**config.mk**
```make
export PLATFORM = asap7
export DESIGN_NAME = stereo_matrix_gain_seq_flat
export DESIGN_NICKNAME = d
export VERILOG_FILES = /design/src/rtl/stereo_matrix_gain_seq_if.sv /design/src/rtl/stereo_matrix_gain_seq.sv /design/src/flat_wrapper.sv
export SDC_FILE = /design/constraint.sdc
export NUM_CORES = 1
export LEC_CHECK = 0
export ABC_AREA = 1
export CORE_ASPECT_RATIO = 1.5
export CORE_MARGIN = 1
export CORE_UTILIZATION = 30
export CORNER = BC
export CTS_CLUSTER_DIAMETER = 5
export DETAILED_ROUTE_END_ITERATION = 10
export DONT_BUFFER_PORTS = 1
export HOLD_SLACK_MARGIN = 3.0
export SLEW_MARGIN = 20
export SYNTH_ARGS = -nofsm -noshare
export SYNTH_HDL_FRONTEND = slang
export SYNTH_SLANG_ARGS = --single-unit
```
**constraint.sdc**
```tcl
# times in ps, capacitances in fF
create_clock -name clock -period 660 [get_ports clock]
set_clock_uncertainty 5 [all_clocks]
set_input_delay 66 -clock clock [delete_from_list [all_inputs] [get_ports clock]]
set_output_delay 66 -clock clock [all_outputs]
set_load 0.5 [all_outputs]
```
**src/rtl/stereo_matrix_gain_seq_if.sv**
```systemverilog
// Sample-pair in / scaled L+R, L-R out bundle for the stereo matrix gain stage.
// Handshake: in_valid/in_ready on the input side, single-cycle out_valid on the result side.
// The slave holds in_ready low while a pair is in flight; results cannot be back-pressured.
interface stereo_matrix_gain_seq_if #(
    parameter int DW = 18,
    parameter int KW = 4
);
    logic signed [DW-1:0] LEFT;
    logic signed [DW-1:0] RIGHT;
    logic        [KW-1:0] Ks;
    logic        [KW-1:0] Kd;
    logic                 in_valid;
    logic                 in_ready;
    logic signed [DW-1:0] LpR_out;
    logic signed [DW-1:0] LmR_out;
    logic                 out_valid;
    logic                 sat_s;
    logic                 sat_d;

    modport master (
        output LEFT, RIGHT, Ks, Kd, in_valid,
        input  in_ready, LpR_out, LmR_out, out_valid, sat_s, sat_d
    );

    modport slave (
        input  LEFT, RIGHT, Ks, Kd, in_valid,
        output in_ready, LpR_out, LmR_out, out_valid, sat_s, sat_d
    );
endinterface

```
**src/rtl/stereo_matrix_gain_seq.sv**
```systemverilog
// Stereo L+R / L-R matrix with per-path gain on one time-shared shift-add multiplier.
// Latency: out_valid 2*KW+1 edges after acceptance; one pair per 2*KW+2 cycles.
// Backpressure: in_ready low from acceptance until the result is issued; outputs hold between results.
module stereo_matrix_gain_seq #(
    parameter int DW    = 18,
    parameter int KW    = 4,
    parameter int FRAC  = 3,
    parameter int ROUND = 1
) (
    input  logic               clock,
    input  logic               reset,
    stereo_matrix_gain_seq_if.slave bus
);
    localparam int PW = DW + KW;
    localparam int CW = (KW > 1) ? $clog2(KW) : 1;
    localparam logic signed [PW:0] RND =
        (ROUND != 0) ? (((PW+1)'(1) << FRAC) >> 1) : '0;

    typedef enum logic [1:0] {IDLE, MUL_S, MUL_D, DONE} state_t;

    state_t               state;
    logic signed [PW-1:0] acc;
    logic signed [PW-1:0] mcand;
    logic signed [PW-1:0] prod_s;
    logic        [KW-1:0] gain;
    logic        [KW-1:0] kd_r;
    logic signed [DW-1:0] op_d;
    logic                 pre_s;
    logic                 pre_d;
    logic        [CW-1:0] cnt;
    logic                 in_ready_r;
    logic                 out_valid_r;
    logic signed [DW-1:0] lpr_r;
    logic signed [DW-1:0] lmr_r;
    logic                 sat_s_r;
    logic                 sat_d_r;

    logic signed [DW:0]   sum_w;
    logic signed [DW:0]   diff_w;
    logic signed [DW-1:0] sum_sat;
    logic signed [DW-1:0] diff_sat;
    logic                 sum_ov;
    logic                 diff_ov;
    logic signed [PW-1:0] acc_next;
    logic        [DW:0]   fin_s;
    logic        [DW:0]   fin_d;
    logic                 last_bit;

    // Rounded arithmetic shift then clamp; MSB of the result is the overflow flag.
    function automatic logic [DW:0] scale(input logic signed [PW-1:0] p);
        logic signed [PW:0] r;
        logic               ov;
        r  = ($signed({p[PW-1], p}) + RND) >>> FRAC;
        ov = !((&r[PW:DW-1]) || !(|r[PW:DW-1]));
        scale = ov ? {1'b1, r[PW], {(DW-1){~r[PW]}}} : {1'b0, r[DW-1:0]};
    endfunction

    always_comb begin
        sum_w    = {bus.LEFT[DW-1], bus.LEFT} + {bus.RIGHT[DW-1], bus.RIGHT};
        diff_w   = {bus.LEFT[DW-1], bus.LEFT} - {bus.RIGHT[DW-1], bus.RIGHT};
        sum_ov   = sum_w[DW] ^ sum_w[DW-1];
        diff_ov  = diff_w[DW] ^ diff_w[DW-1];
        sum_sat  = sum_ov  ? {sum_w[DW],  {(DW-1){~sum_w[DW]}}}  : sum_w[DW-1:0];
        diff_sat = diff_ov ? {diff_w[DW], {(DW-1){~diff_w[DW]}}} : diff_w[DW-1:0];
        acc_next = gain[0] ? acc + mcand : acc;
        last_bit = (cnt == CW'(KW-1));
        fin_s    = scale(prod_s);
        fin_d    = scale(acc);
    end

    always_ff @(posedge clock or negedge reset) begin
        if (!reset) begin
            state       <= IDLE;
            acc         <= '0;
            mcand       <= '0;
            prod_s      <= '0;
            gain        <= '0;
            kd_r        <= '0;
            op_d        <= '0;
            pre_s       <= 1'b0;
            pre_d       <= 1'b0;
            cnt         <= '0;
            in_ready_r  <= 1'b0;
            out_valid_r <= 1'b0;
            lpr_r       <= '0;
            lmr_r       <= '0;
            sat_s_r     <= 1'b0;
            sat_d_r     <= 1'b0;
        end else begin
            out_valid_r <= 1'b0;
            case (state)
                IDLE: begin
                    in_ready_r <= 1'b1;
                    if (bus.in_valid && in_ready_r) begin
                        in_ready_r <= 1'b0;
                        mcand      <= {{KW{sum_sat[DW-1]}}, sum_sat};
                        op_d       <= diff_sat;
                        gain       <= bus.Ks;
                        kd_r       <= bus.Kd;
                        pre_s      <= sum_ov;
                        pre_d      <= diff_ov;
                        acc        <= '0;
                        cnt        <= '0;
                        state      <= MUL_S;
                    end
                end
                MUL_S: begin
                    if (last_bit) begin
                        prod_s <= acc_next;
                        acc    <= '0;
                        mcand  <= {{KW{op_d[DW-1]}}, op_d};
                        gain   <= kd_r;
                        cnt    <= '0;
                        state  <= MUL_D;
                    end else begin
                        acc   <= acc_next;
                        mcand <= mcand <<< 1;
                        gain  <= gain >> 1;
                        cnt   <= cnt + 1'b1;
                    end
                end
                MUL_D: begin
                    acc <= acc_next;
                    if (last_bit) begin
                        state <= DONE;
                    end else begin
                        mcand <= mcand <<< 1;
                        gain  <= gain >> 1;
                        cnt   <= cnt + 1'b1;
                    end
                end
                DONE: begin
                    lpr_r       <= fin_s[DW-1:0];
                    lmr_r       <= fin_d[DW-1:0];
                    sat_s_r     <= pre_s | fin_s[DW];
                    sat_d_r     <= pre_d | fin_d[DW];
                    out_valid_r <= 1'b1;
                    in_ready_r  <= 1'b1;
                    state       <= IDLE;
                end
                default: state <= IDLE;
            endcase
        end
    end

    assign bus.in_ready  = in_ready_r;
    assign bus.out_valid = out_valid_r;
    assign bus.LpR_out   = lpr_r;
    assign bus.LmR_out   = lmr_r;
    assign bus.sat_s     = sat_s_r;
    assign bus.sat_d     = sat_d_r;
endmodule
```
**src/flat_wrapper.sv**
```systemverilog
// flat-port wrapper written by rule: the top's interface ports become plain ports
module stereo_matrix_gain_seq_flat 
#(
    parameter int DW    = 18,
    parameter int KW    = 4,
    parameter int FRAC  = 3,
    parameter int ROUND = 1
)
  (clock, reset, bus_LEFT, bus_RIGHT, bus_Ks, bus_Kd, bus_in_valid, bus_in_ready, bus_LpR_out, bus_LmR_out, bus_out_valid, bus_sat_s, bus_sat_d);
  stereo_matrix_gain_seq_if #(.DW(DW), .KW(KW)) bus_i ();
  input  logic clock;
  input  logic reset;
  input wire logic [$bits(bus_i.LEFT)-1:0] bus_LEFT;
  input wire logic [$bits(bus_i.RIGHT)-1:0] bus_RIGHT;
  input wire logic [$bits(bus_i.Ks)-1:0] bus_Ks;
  input wire logic [$bits(bus_i.Kd)-1:0] bus_Kd;
  input wire logic [$bits(bus_i.in_valid)-1:0] bus_in_valid;
  output wire logic [$bits(bus_i.in_ready)-1:0] bus_in_ready;
  output wire logic [$bits(bus_i.LpR_out)-1:0] bus_LpR_out;
  output wire logic [$bits(bus_i.LmR_out)-1:0] bus_LmR_out;
  output wire logic [$bits(bus_i.out_valid)-1:0] bus_out_valid;
  output wire logic [$bits(bus_i.sat_s)-1:0] bus_sat_s;
  output wire logic [$bits(bus_i.sat_d)-1:0] bus_sat_d;
  assign bus_i.LEFT = bus_LEFT;
  assign bus_i.RIGHT = bus_RIGHT;
  assign bus_i.Ks = bus_Ks;
  assign bus_i.Kd = bus_Kd;
  assign bus_i.in_valid = bus_in_valid;
  assign bus_in_ready = bus_i.in_ready;
  assign bus_LpR_out = bus_i.LpR_out;
  assign bus_LmR_out = bus_i.LmR_out;
  assign bus_out_valid = bus_i.out_valid;
  assign bus_sat_s = bus_i.sat_s;
  assign bus_sat_d = bus_i.sat_d;
  stereo_matrix_gain_seq #(.DW(DW), .KW(KW), .FRAC(FRAC), .ROUND(ROUND)) u_core (.clock(clock), .reset(reset), .bus(bus_i));
endmodule
```
==> out/metrics.csv, run 1 <==
metric,value,unit
ys.flop_type,DFFASRHQNx1,
final_area,174,µm²
start_util,30.3,%
num_rows,103,
cts_buffer_depth,2,
track_usage,6.47,%
cts.sinks,136,
root_buffer,BUFx8,
fin_setup_tns,0,ps
cap_viol_max_count,0,
yosys_warnings,1,
die_width,20.7,µm
endpoint_kind,flip-flop,
powerDensity,15200,mW/mm²
drcViolationCount,0,
fmax,2530,MHz
seq_area,51.6,µm²
ys_seq_area_share,32.8,%
slew_viol_final,0,
io_buffer_count,0,
diodes,0,
num_io_pins,87,
yosys-top-cells-area,"DFFASRHQNx1 33%, NOR2x1 8.6%, AOI21x1 8.1%",
drt_iter0_drc,138,
drt-pass1-iter-count,4,
drtAntennaViolNets,0,
overflow,0,
worst_ep_arrival_time,429,ps
yosys.area.top_type_share,32.8,%
min_period,395,ps
multiInputGateArea,93.1,µm²
ys_ff_latch,136,
grt_pass1_vias,9698,
start_kind,input pin,
wl_per_cell,2.05,µm
period_share,59.8,%
whs,15.1,ps
worst_pin_slew,196,ps
synth_top_area_cell,DFFASRHQNx1,
p_total,2.64,mW
worstPathRequired,694,ps
status,finished clean,
yosysMostFrequentCell,INVx1,
hold_viol,0,
cp-startpoint,bus_RIGHT[0],
p_leak,88.9,nW
worstSkewPairLatency,64,ps
htreeDepth,4,
place_congestion,0.601,
irDropWorstVdd,4.12,mV
syn_avg_cell_area,0.128,µm²
grt_pass1_wl,5120,µm
fin_cells,1569,
clk_pin_slew_worst_paths,11,ps
hpwl,2570,µm
die_area,621,µm²
cts_inserted_buffers,17,
grt_max_degree,113,
cts_tree,built,
worst-setup-path-type,in2reg,
yosysUniqueCellTypes,44,
routed_wl,3220,µm
floorplan.die.height,30.0,µm
synth_top_cells_by_count,"204 x INVx1, 155 x NOR2x1, 136 x DFFASRHQNx1",
path_max_fanout,8,
relSlewSlack,38.7,%
place_inst,1531,
finalSetupViolCount,0,
grt_setup_unrepaired,false,
nets,1404,
placed_area,166,µm²
hp-class,in2async,
core-area,518,µm²
synth_cells,1224,
areaGrowthSynthToFinish,10.7,%
r2r-start,u_core.state[1],
syn_area,157,µm²
viasPerCell,6.48,
vias,10200,
drive_above_1_share,21.0,%
fillers,2470,
synth-async-reset-ratio,100,%
worst paths after layout:
kind | endpoint | slack (ps) | cells after the start
max in group asynchronous | u_core.mcand[7] | 578 | 1
worst min register to register | u_core.gain[2] | 35 | 1
min in group clock | u_core.kd_r[0] | 16 | 2
worst min-delay path | u_core.mcand[19] | 15 | 1
worst max-delay path | u_core.op_d[12] | 265 | 19
worst max register to register | u_core.mcand[19] | 270 | 8
worst max-delay path, cell delays in order:
cell	delay, ps
INVx1	5
NOR2x1	10
FAx1	19
INVx1	14
FAx1	24
AO21x1	22
AOI21x1	15
NOR2x1	10
AND2x2	18
OAI21x1	11
NAND2x1	12
AO221x1	26
FAx1	45
AND2x2	34
INVx1	35
AND2x2	26
INVx1	9
AO21x1	18
OAI21x1	6
state kept, by name, indices dropped and copies added (netlist names), 2 cells and up:
signal / count
u_core.acc: 22
u_core.mcand: 22
u_core.prod_s: 20
u_core.bus.LmR_out: 18
u_core.bus.LpR_out: 18
u_core.op_d: 18
u_core.gain: 4
u_core.kd_r: 4
u_core.cnt: 2
u_core.state: 2
kinds of logic after synthesis:
family,share of synthesized area [%]
AOI/OAI and AO/OA,28.1
adders and majority gates,2.33
xor gates and xnor gates,7.65
and+or+nand+nor,21.1
buffers and inverters,7.98
DFF,32.8
other,0.0278
report_power, final:
group	leakage (nW)	internal [mW]	switching [mW]	total, mW
Clock	6.74	0.275	0.152	0.427
Combinational	66.3	0.666	0.870	1.54
Sequential	15.9	0.528	0.147	0.675
final cells by class:
cell class / count / share of cell area (%)
clock buffer: 23 / 3.59
clock inverter: 9 / 0.561
inverter: 208 / 5.29
multi-input combinational: 841 / 53.5
sequential: 136 / 29.6
tap: 206 / 3.45
tie: 136 / 3.42
timing repair buffer: 10 / 0.578
what timing repair did:
| item | CTS | global route |
|---|---|---|
| endpoints found under the hold margin | 112 | 4 |
| hold buffers | 2 | 4 |
| setup buffers | 0 | 0 |
layout by cell type, fill, tap and decap left out, types with 46 or more instances in the layout:
| cell type | netlist | layout |
|---|---|---|
| INVx1 | 204 | 204 |
| OAI21x1 | 84 | 84 |
| XOR2x2 | 60 | 60 |
| OA21x2 | 46 | 46 |
| AO21x1 | 75 | 75 |
| AND2x2 | 65 | 65 |
| DFFASRHQNx1 | 136 | 136 |
| NAND2x1 | 100 | 100 |
| AOI21x1 | 109 | 109 |
| TIEHIx1 | 1 | 136 |
| NOR2x1 | 155 | 155 |
stage by stage:
stage	utilization, %	worst slack, ps
after global placement	32.1	208
after CTS	33.5	258
final	33.6	265
after floorplan	-	241
after global routing	33.6	246
after detailed placement	32.1	203
layer usage:
metal	vias up	GRT usage, %	wire length (µm)
M7	-	0	0
M6	0	0	0
M5	0	1.37	57
M4	41	1.72	206
M3	321	14.6	1760
M2	5750	13.5	1200
M1	4058	-	-
(Power assumes the default switching activity.)
==> run 2: changes to the inputs <==
- clock period: 660 -> 330 ps (I/O delays scaled with it)
==> run 2 against run 1 <==
Global-route usage rose by 0.081 points; routed wire length rose by 0.74%; largest power group unchanged; power rose by 110%; critical path depth fell by 6; design area rose by 5.1%; clock power rose by 100%; the run now ends with negative hold slack unresolved.
==> out/metrics.csv, run 2 (synthesis results as in run 1) <==
metric,value,unit
status,"finished, violations left",
violations,negative hold slack,
critPathSlowestCell,DFFASRHQNx1,
fin_setup_tns,0,ps
hold_viol,2,
num_io_pins,87,
share_comb_of_total_power,60.0,%
p_leak,96.5,nW
die_area,621,µm²
drt-pass1-iter-count,3,
crit_top_cell,AOI21x1,
mostFrequentLayoutCell,INVx1,
finalSetupViolCount,0,
cts_buffer_depth,2,
whs,-0.663,ps
drt_iter0_drc,189,
slew_viol_final,0,
worst_pin_slew,214,ps
p_seq_share,24.3,%
grt_pass1_wl,5210,µm
start_kind,flip-flop,
drive_above_1_share,27.4,%
drtAntennaViolNets,0,
relSlewSlack,33.2,%
worst-setup-path-type,reg2reg,
die_width,20.7,µm
r2r-start,u_core.mcand[0],
cap_viol_max_count,0,
root_buffer,BUFx8,
period_share,92.1,%
wl_m3,1790,µm
wl_m4,207,µm
min_period,304,ps
wl_per_cell,1.94,µm
swShare,43.9,%
worstSkewPairLatency,65,ps
htreeDepth,4,
r2r-end,u_core.prod_s[21],
overflow,0,
cts_tree,built,
grt_max_degree,116,
num_rows,103,
rr_worst_depth,13,
irDropWorstVdd,7.22,mV
reg.largest.list,"u_core.acc: 22 flops, u_core.mcand: 22 flops, u_core.prod_s: 20 flops",
fmax,3290,MHz
areaGrowthSynthToFinish,16.3,%
diodes,0,
r2r_setup_slack,26,ps
p_int,3.03,mW
m2_length,1190,µm
worstPathRequired,369,ps
hp-class,in2async,
cpPeakStageDelay,44,ps
floorplan.die.height,30.0,µm
fillers,2523,
viasPerCell,6.35,
place_congestion,0.595,
cp-startpoint,u_core.mcand[0],
worst_ep_arrival_time,343,ps
layout_common_cells,"194 x INVx1, 151 x NOR2x1, 136 x DFFASRHQNx1, 136 x TIEHIx1, 109 x AOI21x1",
track_usage,6.55,%
start_util,30.3,%
nets,1505,
io_buffer_count,0,
endpoint_kind,flip-flop,
routed_wl,3250,µm
hpwl,2640,µm
crit_path_cell_trace,INVx1 -> NAND2x1 -> FAx1 -> FAx1 -> INVx1 -> NAND2x1 -> AO21x1 -> OAI21x1 -> AOI21x1 -> OAI21x1 -> XOR2x2 -> AOI21x1 -> AOI21x1,
critPathCapture,u_core.prod_s[21],
grt_setup_unrepaired,false,
switchingPower,2.38,mW
grt_pass1_vias,10100,
core-area,518,µm²
powerDensity,29600,mW/mm²
cts_inserted_buffers,17,
path_max_fanout,3,
cts.sinks,136,
drcViolationCount,0,
clkPwrFrac,15.7,%
clk_pin_slew_worst_paths,12,ps
vias,10600,
run 2: changes by cell type in the layout (fill, tap and decap cells not counted), moves of 2 or more:
cell / change
BUFx8: -2
AND2x2: -2
INVx1: -10
BUFx2: +44
AND2x4: +2
NOR2x2: +4
BUFx6f: +7
INVx2: +8
INVx4: +2
BUFx3: +51
NOR2x1: -4
run 2: cell type report:
class                           count  area (µm²)  area share, %
Clock buffer                       22        6.14           3.36
Clock inverter                     10       0.816          0.447
Inverter                          208        9.46           5.18
Multi-Input combinational cell    841        93.4           51.1
Sequential cell                   136        51.6           28.2
Tap cell                          206        6.01           3.29
Tie cell                          136        5.95           3.25
Timing Repair Buffer              111        9.49           5.19
run 2: power by group through the flow:
stage                     Sequential [mW]  Combinational, mW  Clock [mW]
final                                1.31               3.25       0.852
after global routing                 1.33               3.42       0.879
after CTS                            1.31               3.27       0.860
after detailed placement             1.32               3.21           0
after global placement               1.32               3.19           0
after floorplan                      1.28               2.89           0
run 2: metal layers:
metal	global-route usage, %	part of all wire [%]
M6	0	0
M3	14.8	55
M7	0	0
M4	1.76	6.4
M2	13.6	37
M5	1.39	1.8
run 2: how the worst min path moves through the flow:
stage | endpoint | cells after the start | startpoint
after global placement | u_core.bus.LmR_out[17] | 0 | reset
after floorplan | u_core.acc[0] | 0 | reset
after CTS | u_core.gain[3] | 4 | bus_Ks[3]
final | u_core.bus.LpR_out[12] | 4 | reset
after detailed placement | u_core.bus.LmR_out[17] | 0 | reset
after global routing | u_core.gain[3] | 4 | bus_Ks[3]
run 2: worst max-delay path: cells and delay by family, from the launching register on:
family          cells  cell delay [ps]
compound gates      6               95
flops               1               44
fa+ha+maj           2               59
xor+xnor            1               26
buf+inv             2               30
simple gates        2               23
run 2: per-stage QoR:
step / instances / power [mW] / setup WS [ps] / util (%) / cell area, µm²
final: 1670 / 5.41 / 26.1 / 35.3 / 183
after global routing: 1670 / 5.63 / 9.85 / 35.3 / 183
after CTS: 1669 / 5.44 / 17.3 / 35.3 / 183
after detailed placement: 1588 / 4.54 / -18.7 / 33.2 / 172
after global placement: 1588 / 4.52 / -20.0 / 33.2 / 172
after floorplan: 1359 / 4.17 / -32.0 / - / 164
run 2: what timing repair did:
| action | in CTS | in global routing |
|---|---|---|
| hold buffers | 49 | 1 |
| setup buffers | 0 | 0 |
| hold endpoints to repair | 158 | 8 |
==> run 3: changes to the inputs <==
- CORE_ASPECT_RATIO: 1.5 -> 0.9
- CORE_UTILIZATION: 30 -> 40
- PLACE_DENSITY: default -> 0.61
==> run 3 against run 2 <==
The run now ends clean; final cell count shrank 3.4%; design area is 1.4% lower; register-to-register slack is essentially flat; sequential share of layout area up 0.40 points; fmax down 1.3%.
==> out/metrics.csv, run 3 (synthesis results as in run 1) <==
metric,value,unit
fillers,1977,
irDropWorstVdd,7.51,mV
die_area,476,µm²
r2r_setup_slack,25,ps
grt_pass1_vias,9905,
wl_per_cell,1.98,µm
rr_worst_depth,13,
crit_path_cell_trace,BUFx2 -> NOR2x2 -> FAx1 -> INVx1 -> FAx1 -> AO21x1 -> AOI21x1 -> NOR2x1 -> AND2x2 -> OAI21x1 -> NAND2x1 -> AO221x1 -> FAx1 -> AND2x2 -> BUFx6f -> AO21x1 -> AO21x1 -> BUFx2 -> AOI22x1,
grt_setup_unrepaired,false,
worst_pin_slew,129,ps
fin_ws,22.2,ps
core-area,388,µm²
hold_path_end,u_core.op_d[14],
mostFrequentLayoutCell,INVx1,
layout_common_cells,"194 x INVx1, 151 x NOR2x1, 136 x DFFASRHQNx1, 136 x TIEHIx1, 109 x AOI21x1",
worstHoldStart,bus_RIGHT[12],
grt_max_degree,102,
worstPathRequired,369,ps
hp-class,in2reg,
track_usage,8.32,%
cts_inserted_buffers,17,
diodes,0,
dp_slack,-15.2,ps
cpPeakStageDelay,39,ps
wl_m3,1560,µm
vias,10900,
grt_pass1_wl,5110,µm
num_rows,69,
start_util,40.5,%
swShare,46.0,%
r2r-end,u_core.prod_s[17],
cts.sinks,136,
finalSetupViolCount,0,
floorplan.die.height,20.8,µm
cp-startpoint,bus_LEFT[0],
drt-pass1-iter-count,4,
share_comb_of_total_power,62.8,%
status,finished clean,
hpwl,2510,µm
num_io_pins,87,
cts_buffer_depth,2,
worstSkewPairLatency,65,ps
start_kind,input pin,
nets,1517,
placed_area,170,µm²
seq_area,51.6,µm²
wl_m4,229,µm
path_max_fanout,4,
clkPwrFrac,11.9,%
root_buffer,BUFx4,
place_congestion,0.601,
reg.largest.list,"u_core.acc: 22 flops, u_core.mcand: 22 flops, u_core.prod_s: 20 flops",
drcViolationCount,0,
switchingPower,2.40,mW
relSlewSlack,59.5,%
clk_pin_slew_worst_paths,14,ps
p_int,2.81,mW
viasPerCell,6.73,
fmax,3250,MHz
min_period,308,ps
r2r-start,u_core.mcand[0],
worst-setup-path-type,in2reg,
p_leak,94.5,nW
multiInputGateArea,93.4,µm²
m2_length,1340,µm
utilization,46.4,%
cap_viol_max_count,0,
hold_viol,0,
areaGrowthSynthToFinish,14.7,%
overflow,0,
endpoint_kind,flip-flop,
cp_num_buf_inv,4,
slew_viol_final,0,
period_share,93.3,%
io_buffer_count,0,
min_path_cells,6,
cts_tree,built,
htreeDepth,4,
drtAntennaViolNets,0,
cpLargestDelayFamily,compound AO/OA/AOI/OAI gates,
die_width,22.9,µm
drive_above_1_share,28.0,%
routed_wl,3190,µm
p_seq_share,25.3,%
drt_iter0_drc,183,
final_area,180,µm²
critPathSlowestCell,FAx1,
top_layer_used,M5,
powerDensity,28900,mW/mm²
worst_ep_arrival_time,347,ps
==> run 3: changes by cell type in the layout (fill, tap and decap cells not counted) <==
cell          previous run  this run
BUFx10                   0        16
BUFx12                   1         0
BUFx16f                 16         1
BUFx2                   50        63
BUFx3                   54        55
BUFx4                    0         1
BUFx6f                   7         4
BUFx8                    5         1
CKINVDCx5p33             0         1
CKINVDCx6p67             0         2
INVx3                    5         3
INVx4                    5         4
INVx5                    2         6
==> run 3: layout make-up <==
| class | count | share of cell area, % |
|---|---|---|
| Sequential cell | 136 | 28.6 |
| Multi-Input combinational cell | 841 | 51.8 |
| Tap cell | 138 | 2.23 |
| Clock inverter | 14 | 1.12 |
| Inverter | 208 | 5.25 |
| Timing Repair Buffer | 123 | 5.77 |
| Clock buffer | 18 | 1.91 |
| Tie cell | 136 | 3.30 |
==> run 3: how the worst max path moves through the flow <==
stage,to,slack (ps),depth (start not counted)
global route,u_core.prod_s[17],11,13
finish,u_core.op_d[4],22,19
CTS,u_core.op_d[4],24,19
floorplan,u_core.op_d[0],-32,19
detailed placement,u_core.op_d[6],-15,18
global placement,u_core.op_d[7],-12,20
==> run 3: power by group through the flow <==
stage | clock network, mW | registers, mW | logic, mW
after floorplan | 0 | 1.28 | 2.89
after global placement | 0 | 1.33 | 3.19
after detailed placement | 0 | 1.33 | 3.21
after CTS | 0.630 | 1.32 | 3.28
after global routing | 0.653 | 1.33 | 3.43
final | 0.622 | 1.32 | 3.27
==> run 3: timing repair <==
item | 4_1_cts | 5_1_grt
hold buffers | 58 | 5
endpoints found under the hold margin | 159 | 23
setup buffers | 0 | 0
==> run 3: stage by stage <==
step | power, mW | TNS (ps) | hold slack, ps | cells
2_1_floorplan | 4.17 | -357 | 11.1 | 1359
3_3_place_gp | 4.52 | -156 | 19.9 | 1518
3_5_place_dp | 4.54 | -193 | 19.3 | 1518
4_1_cts | 5.23 | 0 | 3.01 | 1608
5_1_grt | 5.42 | 0 | 3.97 | 1614
6_report | 5.21 | 0 | 6.06 | 1614
==> run 3: worst min-delay path, stage by stage <==
cell,delay (ps)
NOR2x1,7
AO21x1,17
AOI21x1,8
AOI21x1,7
NAND2x1,9
AOI21x1,7
==> run 3: per-layer routing <==
layer | vias up | global-route usage, %
M7 | - | 0
M3 | 435 | 16.8
M2 | 6095 | 20.1
M5 | 0 | 1.45
M4 | 53 | 2.14
M1 | 4284 | -
M6 | 0 | 0
